## src/rtl/gb_interrupt_ctrl.sv

```systemverilog
`default_nettype none
// ============================================================================
// Module   : gb_interrupt_ctrl
// Purpose  : Game Boy style interrupt controller. Holds the IF (0xFF0F) and
//            IE (0xFFFF) registers, the interrupt master enable (IME) with
//            the one-instruction EI delay, and a two-state dispatch
//            sequencer that hands the CPU a vector address.
// Ports    : clk, reset             - M clock, async active-high reset
//            data_i/addr/wren       - CPU register write bus
//            data_o                 - combinational register read data
//            irq_*                  - source request pulses (IF bits 0..4)
//            ei_i/di_i/reti_i       - CPU EI / DI / RETI execution pulses
//            instr_done_i           - CPU instruction boundary pulse
//            int_ack_i/int_done_i   - dispatch start / dispatch complete
//            int_req_o              - interrupt request to CPU
//            int_vector_o           - dispatch target (0 when idle)
//            ime_o, wake_o          - master enable state, HALT exit
// Revision : 1.0 - initial release
// ============================================================================
module gb_interrupt_ctrl #(
    parameter logic [15:0] VEC_BASE   = 16'h0040,
    parameter logic [15:0] VEC_STRIDE = 16'h0008
) (
    input  logic        clk,
    input  logic        reset,
    input  logic [7:0]  data_i,
    input  logic [15:0] addr,
    input  logic        wren,
    output logic [7:0]  data_o,
    input  logic        irq_vblank,
    input  logic        irq_stat,
    input  logic        irq_timer,
    input  logic        irq_serial,
    input  logic        irq_joypad,
    input  logic        ei_i,
    input  logic        di_i,
    input  logic        reti_i,
    input  logic        instr_done_i,
    input  logic        int_ack_i,
    input  logic        int_done_i,
    output logic        int_req_o,
    output logic [15:0] int_vector_o,
    output logic        ime_o,
    output logic        wake_o
);

    localparam logic [15:0] c_ADDR_IF = 16'hFF0F;
    localparam logic [15:0] c_ADDR_IE = 16'hFFFF;

    typedef enum logic [0:0] {
        S_IDLE     = 1'b0,
        S_DISPATCH = 1'b1
    } state_t;

    state_t      r_state;
    state_t      w_state_nxt;
    logic [4:0]  r_if;
    logic [4:0]  w_if_nxt;
    logic [7:0]  r_ie;
    logic        r_ime;
    logic        w_ime_nxt;
    logic        r_ei_armed;
    logic        w_ei_armed_nxt;
    logic [15:0] r_vector;
    logic [15:0] w_vector_nxt;
    logic [4:0]  w_src;
    logic [4:0]  w_pend;
    logic [4:0]  w_sel_onehot;
    logic [2:0]  w_sel_idx;
    logic [15:0] w_sel_vec;
    logic        w_ack;
    logic        w_wr_if;
    logic        w_wr_ie;

    assign w_src   = {irq_joypad, irq_serial, irq_timer, irq_stat, irq_vblank};
    assign w_pend  = r_if & r_ie[4:0];
    assign w_wr_if = wren && (addr == c_ADDR_IF);
    assign w_wr_ie = wren && (addr == c_ADDR_IE);

    // Lowest index wins: scan from the top so the last hit is the lowest bit.
    always_comb begin
        w_sel_idx    = 3'd0;
        w_sel_onehot = 5'd0;
        for (int i = 4; i >= 0; i--) begin
            if (w_pend[i]) begin
                w_sel_idx    = 3'(i);
                w_sel_onehot = 5'd0;
                w_sel_onehot[i] = 1'b1;
            end
        end
    end

    assign w_sel_vec = VEC_BASE + VEC_STRIDE * {13'd0, w_sel_idx};

    // Dispatch sequencer next state; the vector register is only non-zero
    // while dispatching, so int_vector_o can be driven straight from it.
    always_comb begin
        w_state_nxt  = r_state;
        w_vector_nxt = r_vector;
        w_ack        = 1'b0;
        case (r_state)
            S_IDLE: begin
                if (int_ack_i) begin
                    w_ack        = 1'b1;
                    w_state_nxt  = S_DISPATCH;
                    w_vector_nxt = (|w_pend) ? w_sel_vec : 16'h0000;
                end
            end
            S_DISPATCH: begin
                if (int_done_i) begin
                    w_state_nxt  = S_IDLE;
                    w_vector_nxt = 16'h0000;
                end
            end
            default: begin
                w_state_nxt  = S_IDLE;
                w_vector_nxt = 16'h0000;
            end
        endcase
    end

    // IF update: CPU write, then acknowledge clear, then source pulses on top
    // so a request arriving in the same cycle is never lost.
    always_comb begin
        w_if_nxt = r_if;
        if (w_wr_if) begin
            w_if_nxt = data_i[4:0];
        end
        if (w_ack) begin
            w_if_nxt = w_if_nxt & ~w_sel_onehot;
        end
        w_if_nxt = w_if_nxt | w_src;
    end

    // IME: EI arms and takes effect at the next instruction boundary. The
    // arm check uses the registered flag, so an EI coinciding with a
    // boundary only arms. Later assignments have higher priority; DI last.
    always_comb begin
        w_ime_nxt      = r_ime;
        w_ei_armed_nxt = r_ei_armed;
        if (r_ei_armed && instr_done_i) begin
            w_ime_nxt      = 1'b1;
            w_ei_armed_nxt = 1'b0;
        end
        if (ei_i) begin
            w_ei_armed_nxt = 1'b1;
        end
        if (reti_i) begin
            w_ime_nxt = 1'b1;
        end
        if (w_ack || di_i) begin
            w_ime_nxt      = 1'b0;
            w_ei_armed_nxt = 1'b0;
        end
    end

    always_ff @(posedge clk or posedge reset) begin
        if (reset) begin
            r_state <= S_IDLE;
        end else begin
            r_state <= w_state_nxt;
        end
    end

    always_ff @(posedge clk or posedge reset) begin
        if (reset) begin
            r_if       <= 5'd0;
            r_ie       <= 8'd0;
            r_ime      <= 1'b0;
            r_ei_armed <= 1'b0;
            r_vector   <= 16'h0000;
        end else begin
            r_if       <= w_if_nxt;
            r_ime      <= w_ime_nxt;
            r_ei_armed <= w_ei_armed_nxt;
            r_vector   <= w_vector_nxt;
            if (w_wr_ie) begin
                r_ie <= data_i;
            end
        end
    end

    always_comb begin
        case (addr)
            c_ADDR_IF: data_o = {3'b111, r_if};
            c_ADDR_IE: data_o = r_ie;
            default:   data_o = 8'hFF;
        endcase
    end

    assign int_req_o    = (r_state == S_IDLE) && r_ime && (|w_pend);
    assign int_vector_o = r_vector;
    assign ime_o        = r_ime;
    assign wake_o       = |w_pend;

endmodule
`default_nettype wire

```

## config.mk

```make
export PLATFORM = ihp-sg13g2
export DESIGN_NAME = gb_interrupt_ctrl
export DESIGN_NICKNAME = d
export VERILOG_FILES = /design/src/rtl/gb_interrupt_ctrl.sv
export SDC_FILE = /design/constraint.sdc
export NUM_CORES = 1
export LEC_CHECK = 0
export BUFFER_PORTS_ARGS = -buffer_cell sg13g2_buf_2
export CAP_MARGIN = 15
export CELL_PAD_IN_SITES_DETAIL_PLACEMENT = 0
export CELL_PAD_IN_SITES_GLOBAL_PLACEMENT = 1
export CORE_MARGIN = 20
export CORE_UTILIZATION = 29
export CTS_BUF_LIST = sg13g2_buf_8
export CTS_CLUSTER_DIAMETER = 200
export DETAILED_ROUTE_END_ITERATION = 10
export MAX_ROUTING_LAYER = Metal4
export PLACE_DENSITY_LB_ADDON = 0.12
export SYNTH_ARGS = -nofsm -noshare
export SYNTH_HDL_FRONTEND = slang
export SYNTH_SLANG_ARGS = --single-unit
```

## constraint.sdc

```tcl
create_clock -name clk -period 4.3 [get_ports clk]
set_input_delay 1.29 -clock clk [delete_from_list [all_inputs] [get_ports clk]]
set_output_delay 1.29 -clock clk [all_outputs]
set_load 0.03 [all_outputs]
```

==> results of run 1 <==
## cells in the mapped netlist
cell type,number
and4_1,1
buf_4,1
a21o_1,5
nand4_1,6
buf_1,14
or2_1,3
dfrbpq_1,20
mux2_1,13
and2_1,2
a21oi_1,4
nor2b_1,3
or4_2,1
nor2_1,3
a22oi_1,8
tielo,1
nand3_1,4
or2_2,1
or4_1,1
nand2b_1,3
nand2_1,13
nor3_1,4
inv_1,6
## layout by cell type (no fill, tap or decap)
cell	n
a21o_1	5
nand4_1	6
or4_2	1
buf_1	3
nor2b_1	3
dfrbpq_1	20
a21oi_1	4
nor2_1	3
inv_1	6
buf_2	52
and4_1	1
buf_8	5
nand2_1	13
or4_1	1
tielo	12
mux2_1	13
nand3_1	4
a22oi_1	8
nor3_1	4
or2_2	1
and2_1	2
or2_1	3
nand2b_1	3
## flip-flops by register name (all words and copies together), names as in the netlist
| signal | cells |
|---|---|
| r_if | 5 |
| ime_o | 1 |
| r_state | 1 |
| int_vector_o | 4 |
| r_ie | 8 |
| r_ei_armed | 1 |
## power by group through the flow
stage               registers, mW  logic (mW)  clock network, mW
global placement            0.252      0.0285                  0
global route                0.250      0.0324              0.142
finish                      0.250      0.0293              0.132
floorplan                   0.252      0.0153                  0
CTS                         0.250      0.0291              0.135
detailed placement          0.252      0.0290                  0
## cell families (layout without fill, tap and decap cells)
family,count (synthesis),in the layout
AO/OA/AOI/OAI,17,17
buffers and inverters,21,66
flip-flops,20,20
multiplexers,13,13
other,1,12
AND/OR/NAND/NOR,45,45
## final timing paths
path | startpoint | endpoint | cells after the start
setup / recovery | addr[0] | data_o[3] | 7
hold / removal | int_vector_o[5]$_DFFE_PP0P_ | int_vector_o[5]$_DFFE_PP0P_ | 2
min in group asynchronous | reset | r_ie[0]$_DFFE_PP0P_ | 2
max in group asynchronous | reset | int_vector_o[6]$_DFFE_PP0P_ | 3
hold reg to reg | int_vector_o[5]$_DFFE_PP0P_ | int_vector_o[5]$_DFFE_PP0P_ | 2
setup reg to reg | r_state$_DFF_PP0_ | r_if[4]$_DFF_PP0_ | 5
## metrics by stage
stage,util,cells
floorplan,-,128
global placement,0.372,168
finish,0.390,173
CTS,0.390,173
detailed placement,0.372,168
global route,0.390,173
## worst max-delay path: stages
cell     delay, ns
buf_2         0.05
nand4_1       0.17
or2_1         0.16
nor3_1        0.30
or2_2         0.20
nand2_1       0.07
buf_2         0.12
## routing by layer
layer / vias to the layer above / GRT usage / part of all wire
Metal2: 394 / 0.107 / 0.52
Metal1: 518 / - / -
Metal4: 0 / 0 / 0.0013
Metal5: - / - / 0
Metal3: 2 / 0.0718 / 0.47
## area by class of cell
type	instances	area share
Clock buffer	5	0.0464
Multi-Input combinational cell	75	0.327
Inverter	6	0.0128
Tie cell	12	0.0342
Timing Repair Buffer	55	0.194
Sequential cell	20	0.385
==> reports/results.ini, run 1 <==
[routing]
routed_wl_um=4730
ant_nets=0
route.detailed.drc=0
routed_via_density=5.28
drtIter0Drc=30
wl_per_cell_um=27.3
vias=914
wl_metal3_um=2240
dr.pass1.iters=2
wl_metal2_um=2480
dr_wl_metal4_um=6

[final_layout]
layout-drive-gt1-share=0.341
multi_input_area_um2=833
final_nets=213
areaGrowthSynthToFinish_pct=29.2
fin_area_um2=2540
fillers=442
final-seq-area_um2=980
num_antenna_cells=0

[pwr]
max-vdd-ir-drop_uv=1030
pwr_density_cell_nw_per_um2=161
p_int_mw=0.345
swShare=0.158
leakagePower_nw=256
clkPwrFrac=0.320
p_seq_frac=0.608
total_power_mw=0.411
pwr-share-comb=0.071
p_switching_mw=0.0650

[critical_path]
critPathArrivalTime_ns=2.36
endpoint_kind=primary output
cp-start-kind=input pin
cp_max_fo=6
critPathKind=input pin to primary output
cp.required_ns=3.01
regToRegSetupSlack_ns=3.15

[yosys]
yosys.area_share.simple=0.208
synth.distinct_cells=22
synth_top_cell_by_area=dfrbpq_1
synth_top_cells_by_area=dfrbpq_1 (50%), mux2_1 (12%), buf_1 (5.2%)
syn_area_per_cell_um2=16.8
netlist_area_um2=1970
synth_comb_area_leader=simple AND/OR/NAND/NOR gates
synth_compound_gate_area_share=0.0948
syn_inst=117
synth_seq_cells=20
synth_xor_area_frac=0
muxShareOfSynthArea=0.120
synth-seq-area-share=0.498
ys_warn_count=1
synth_top_area_share=0.498

[timing]
hold_viol=0
finalCritPeriodShare=0.850
drv_fanout=0
rsz0062_at_grt=no
tns_ns=0
layout_setup_ws_ns=0.645
finClkSkew_ns=0.00106
holdWs_ns=0.284
finalSetupViolations=0
finalCriticalPeriod_ns=3.65
relSlewSlack=0.809
tightest_slew_ns=0.478
fmax_ghz=0.274
slew_viol_final=0

[global_route]
grt_pass1_vias=1061
antenna_found_initial=0
grt_pass1_wl_um=6840
gr-total-overflow=0
grt_max_degree=9
grt_use_total=0.0608

[clock_tree]
numCtsBuffers=5
cts_max_level=2
cts_tree=built
cts_buffer_depth=2
cts_resized=0
cts.sinks=20
insertion_delay_ns=0.14
path_clk_slew_ns=0.02
postCtsSetupBuffers=0
cts-hold-fix-buffers=0
cts_root_buf=buf_8

[die]
taps=0
fp-row-count=21
coreArea_um2=6520
die_area_um2=15000
dieWidth_um=122
initial_core_util=0.302
die_h_um=122
io_pins=65

[place]
dp_hpwl_um=4000
port_buffers=52
place_area_um2=2430
gp_congestion=0.634
dp_slack_ns=0.628

[worst_hold_path]
min_path_type=register to register

[run]
cap_viol_max_count=0

[status]
outcome=complete, no violations

Note: power is estimated with default switching activity, not from simulation.
==> run 2: changes to the inputs <==
==> constraint.sdc (replaced) <==
create_clock -name clk -period 3.05 [get_ports clk]
set_input_delay 0.915 -clock clk [delete_from_list [all_inputs] [get_ports clk]]
set_output_delay 0.915 -clock clk [all_outputs]
set_load 0.03 [all_outputs]
==> run 2 against run 1 <==
  * Cell area grew 0.29%
  * Register-to-register slack lost 1.3 ns
  * Non-clock buffer count grew 1
  * Sequential share of layout area shrank 0.11 points
  * First-iteration DRC count grew 40%
  * Cell count grew 0.58%
  * Clock-buffer cell count is the same
  * Clock skew grew 0.00070 ns
  * Global-route usage grew 0.088 points
  * Largest power group unchanged
==> reports/results.ini, run 2 (synthesized netlist as in run 1, its figures left out) <==
[status]
outcome=complete, no violations

[final_layout]
areaGrowthSynthToFinish_pct=29.6
final-instance-count-excl-fill=174
final_nets=214
num_antenna_cells=0
layout_commonest_cell=buf_2
regMostFlops=r_ie
largest_register_ffs=8
final_cell_mix=buf_2 (52), dfrbpq_1 (20), mux2_1 (13), nand2_1 (13), tielo (12)
layout-drive-gt1-share=0.339

[critical_path]
slowest_stage=nand4_1
cp.required_ns=2.13
critPathArrivalTime_ns=1.83
critical-path-top-delay-family=simple AND/OR/NAND/NOR gates
crit_buf_inv=3
critPathKind=input pin to primary output
cp_max_fo=5
r2r_start=r_state$_DFF_PP0_
cp-start-kind=input pin
cp_common_cell=buf_2
cp_slowest_stage_delay_ns=0.18
cp-startpoint=addr[0]
endpoint_kind=primary output
crit_chain=buf_2 > nand4_1 > or2_1 > nor3_1 > buf_1 > a22oi_1 > nand2_1 > buf_2

[global_route]
antenna_found_initial=0
grt_max_degree=9
gr-total-overflow=0
use_metal2=0.108
busiest_layer=Metal2
grt_pass1_wl_um=6920
metal4_usage=0
metal3_usage=0.0732
grt_pass1_vias=1028
grt_use_total=0.0617

[timing]
finClkSkew_ns=0.00176
tns_ns=0
finalCritPeriodShare=0.899
layout_setup_ws_ns=0.309
slew_viol_final=0
fmax_ghz=0.365
rsz0062_at_grt=no
relSlewSlack=0.795
tightest_slew_ns=0.513
drv_fanout=0
finalSetupViolations=0
finalCriticalPeriod_ns=2.74
hold_viol=0

[pwr]
swShare=0.161
p_int_mw=0.487
clkPwrFrac=0.323
p_switching_mw=0.0932
pwr_density_cell_nw_per_um2=228
pwr-share-comb=0.071
p_seq_frac=0.607
max-vdd-ir-drop_uv=1210
leakagePower_nw=258

[clock_tree]
cts_resized=0
cts_tree=built
cts_buffer_depth=2
numCtsBuffers=5
cts_max_level=2
path_clk_slew_ns=0.03
insertion_delay_ns=0.14
cts.sinks=20
postCtsSetupBuffers=0
cts-hold-fix-buffers=0
cts_root_buf=buf_8

[routing]
wl_metal2_um=2500
routed_wl_um=4770
dr.pass1.iters=4
dr_wl_metal4_um=11
wl_metal3_um=2260
vias=932
drtIter0Drc=42
route.detailed.drc=0
ant_nets=0
routed_via_density=5.36
wl_per_cell_um=27.4

[die]
initial_core_util=0.302
fp-row-count=21
die_h_um=122
coreArea_um2=6520
taps=0
die_area_um2=15000
io_pins=65
dieWidth_um=122

[run]
cap_viol_max_count=0

[place]
gp_congestion=0.630
port_buffers=52
dp.cells=169
dp_slack_ns=0.298
dp_hpwl_um=4050

[worst_hold_path]
holdCritStartpoint=int_vector_o[5]$_DFFE_PP0P_
min_path_type=register to register

==> run 2: cell types whose count changed in the layout (fill, tap and decap cells not counted) <==
cell / delta
buf_1: +1
==> run 2: power by group through the flow <==
| stage | combinational (mW) | sequential, mW | clock (mW) |
|---|---|---|---|
| final | 0.0411 | 0.352 | 0.187 |
| after global routing | 0.0454 | 0.352 | 0.201 |
| after CTS | 0.0409 | 0.352 | 0.193 |
| after detailed placement | 0.0408 | 0.355 | 0 |
| after global placement | 0.0401 | 0.355 | 0 |
| after floorplan | 0.0216 | 0.356 | 0 |
==> run 2: final timing paths <==
check / endpoint / slack, ns / depth (start not counted)
max: data_o[0] / 0.31 / 8
min: int_vector_o[5]$_DFFE_PP0P_ / 0.28 / 2
max reg2reg: r_if[3]$_DFF_PP0_ / 1.83 / 5
min reg2reg: int_vector_o[5]$_DFFE_PP0P_ / 0.28 / 2
max in group asynchronous: r_ei_armed$_DFFE_PP0P_ / 1.65 / 3
min in group asynchronous: r_if[1]$_DFF_PP0_ / 1.11 / 2
==> run 2: per-layer routing <==
layer / vias up / share of wire
Metal5: - / 0
Metal4: 0 / 0.0023
Metal3: 4 / 0.47
Metal2: 408 / 0.52
Metal1: 520 / -
==> run 2: cell type report <==
class / count / area (µm²)
clock buffer: 5 / 118
tie: 12 / 87.1
sequential: 20 / 980
multi-input combinational: 75 / 833
fill: 423 / 3960
timing repair buffer: 56 / 501
inverter: 6 / 32.7
==> run 2: stage by stage <==
| stage | power [mW] | util | cell area, µm² | hold WS, ns |
|---|---|---|---|---|
| 5_1_grt | 0.598 | 0.392 | 2550 | 0.312 |
| 2_1_floorplan | 0.377 | - | 2050 | 0.285 |
| 3_3_place_gp | 0.395 | 0.373 | 2430 | 0.280 |
| 4_1_cts | 0.585 | 0.392 | 2550 | 0.290 |
| 3_5_place_dp | 0.396 | 0.373 | 2430 | 0.282 |
| 6_report | 0.580 | 0.392 | 2550 | 0.283 |
==> run 2: worst min-delay path, stage by stage (launching register included) <==
cell and delay [ns]:
dfrbpq_1 0.17, nand2_1 0.03, nand2_1 0.04
==> run 3: changes to the inputs <==
==> constraint.sdc (replaced) <==
create_clock -name clk -period 2.8 [get_ports clk]
set_input_delay 0.84 -clock clk [delete_from_list [all_inputs] [get_ports clk]]
set_output_delay 0.84 -clock clk [all_outputs]
set_load 0.03 [all_outputs]
==> run 3 against run 2 <==
  * Cell area is the same
  * Power grew 9.0%
  * Clock-buffer cell count is the same
  * Global-route usage grew 0.21 points
  * Cell count is the same
  * Worst hold slack gained 0.00074 ns
  * Largest cell class unchanged
  * Register-to-register slack lost 0.21 ns
==> reports/results.ini, run 3 (synthesized netlist as in run 1, its figures left out) <==
[critical_path]
critPathKind=input pin to primary output
regToRegSetupSlack_ns=1.62
r2r_end=r_if[3]$_DFF_PP0_
cp.required_ns=1.96
cp-start-kind=input pin
cp_max_fo=7
cp-startpoint=addr[8]
r2r_cells=5
endpoint_kind=primary output
critPathArrivalTime_ns=1.77
r2r_start=r_state$_DFF_PP0_
cp-endpoint=data_o[4]

[final_layout]
fillers=424
num_antenna_cells=0
largest_register_ffs=8
layout_commonest_cell=buf_2
areaGrowthSynthToFinish_pct=29.6
final_nets=214
multi_input_area_um2=833
final-seq-area_um2=980
final_cell_mix=buf_2 (52), dfrbpq_1 (20), mux2_1 (13), nand2_1 (13), tielo (12)
layout-drive-gt1-share=0.339
final-instance-count-excl-fill=174
regMostFlops=r_ie

[clock_tree]
cts_resized=0
numCtsBuffers=5
insertion_delay_ns=0.14
cts_tree=built
cts_max_level=2
cts_root_buf=buf_8
cts_buffer_depth=2
postCtsSetupBuffers=0
path_clk_slew_ns=0.02
cts.sinks=20
cts-hold-fix-buffers=0

[die]
die_area_um2=15000
io_pins=65
dieWidth_um=122
coreArea_um2=6520
die_h_um=122
initial_core_util=0.302
fp-row-count=21
taps=0

[global_route]
grt_use_total=0.0637
grt_pass1_vias=1070
grt_pass1_wl_um=7160
antenna_found_initial=0
gr-total-overflow=0
grt_max_degree=9

[place]
dp_hpwl_um=4110
dp.cells=169
dp_slack_ns=0.186
gp_congestion=0.628
port_buffers=52

[routing]
wl_metal2_um=2490
wl_per_cell_um=28.0
vias=954
route.detailed.drc=0
wl_metal3_um=2370
routed_via_density=5.48
dr.pass1.iters=4
routed_wl_um=4870
drtIter0Drc=35
ant_nets=0
dr_wl_metal4_um=12

[timing]
finClkSkew_ns=0.00114
finalCritPeriodShare=0.933
rsz0062_at_grt=no
finalCriticalPeriod_ns=2.61
drv_fanout=0
tns_ns=0
finalSetupViolations=0
fmax_ghz=0.383
tightest_slew_ns=0.531
hold_viol=0
slew_viol_final=0
relSlewSlack=0.788
layout_setup_ws_ns=0.188

[status]
outcome=complete, no violations

[worst_hold_path]
min_path_type=register to register

[pwr]
leakagePower_nw=260
total_power_mw=0.633
max-vdd-ir-drop_uv=2480
pwr_density_cell_nw_per_um2=248

[run]
cap_viol_max_count=0

==> run 3: cell counts in the layout (fill, tap and decap cells not counted) <==
Identical to the previous run, type by type.
==> run 3: worst min-delay path by stage <==
stage                                            from                     endpoint  slack, ns  cells after the start
after floorplan                r_ei_armed$_DFFE_PP0P_       r_ei_armed$_DFFE_PP0P_       0.29                      2
after global placement    int_vector_o[5]$_DFFE_PP0P_  int_vector_o[5]$_DFFE_PP0P_       0.28                      2
after detailed placement  int_vector_o[5]$_DFFE_PP0P_  int_vector_o[5]$_DFFE_PP0P_       0.28                      2
after CTS                 int_vector_o[5]$_DFFE_PP0P_  int_vector_o[5]$_DFFE_PP0P_       0.29                      2
after global routing      int_vector_o[5]$_DFFE_PP0P_  int_vector_o[5]$_DFFE_PP0P_       0.31                      2
final                     int_vector_o[5]$_DFFE_PP0P_  int_vector_o[5]$_DFFE_PP0P_       0.28                      2
==> run 3: layout make-up <==
cell class / instances / share of cell area
Clock buffer: 5 / 0.0462
Inverter: 6 / 0.0128
Multi-Input combinational cell: 75 / 0.326
Sequential cell: 20 / 0.384
Tie cell: 12 / 0.0341
Timing Repair Buffer: 56 / 0.196
==> run 3: metrics by stage <==
step	hold WS (ns)	area, µm²	utilization
final	0.284	2550	0.392
after global routing	0.307	2550	0.392
after CTS	0.290	2550	0.392
after detailed placement	0.282	2430	0.373
after global placement	0.281	2430	0.373
after floorplan	0.285	2050	-
==> run 3: per-layer routing <==
metal,up-vias,global-route usage,share of wire
Metal3,4,0.0757,0.49
Metal1,522,-,-
Metal2,428,0.112,0.51
Metal5,-,-,0
Metal4,0,0,0.0025
==> run 3: power by group <==
group	switching (mW)	internal, mW
clock	0.0728	0.131
sequential	0.00230	0.381
combinational	0.0271	0.0179
==> run 3: worst max-delay path, cell delays in order <==
cell     delay (ns)
buf_2          0.05
nand4_1        0.22
nor3_1         0.15
and2_1         0.19
or2_2          0.15
nand2_1        0.06
buf_2          0.12
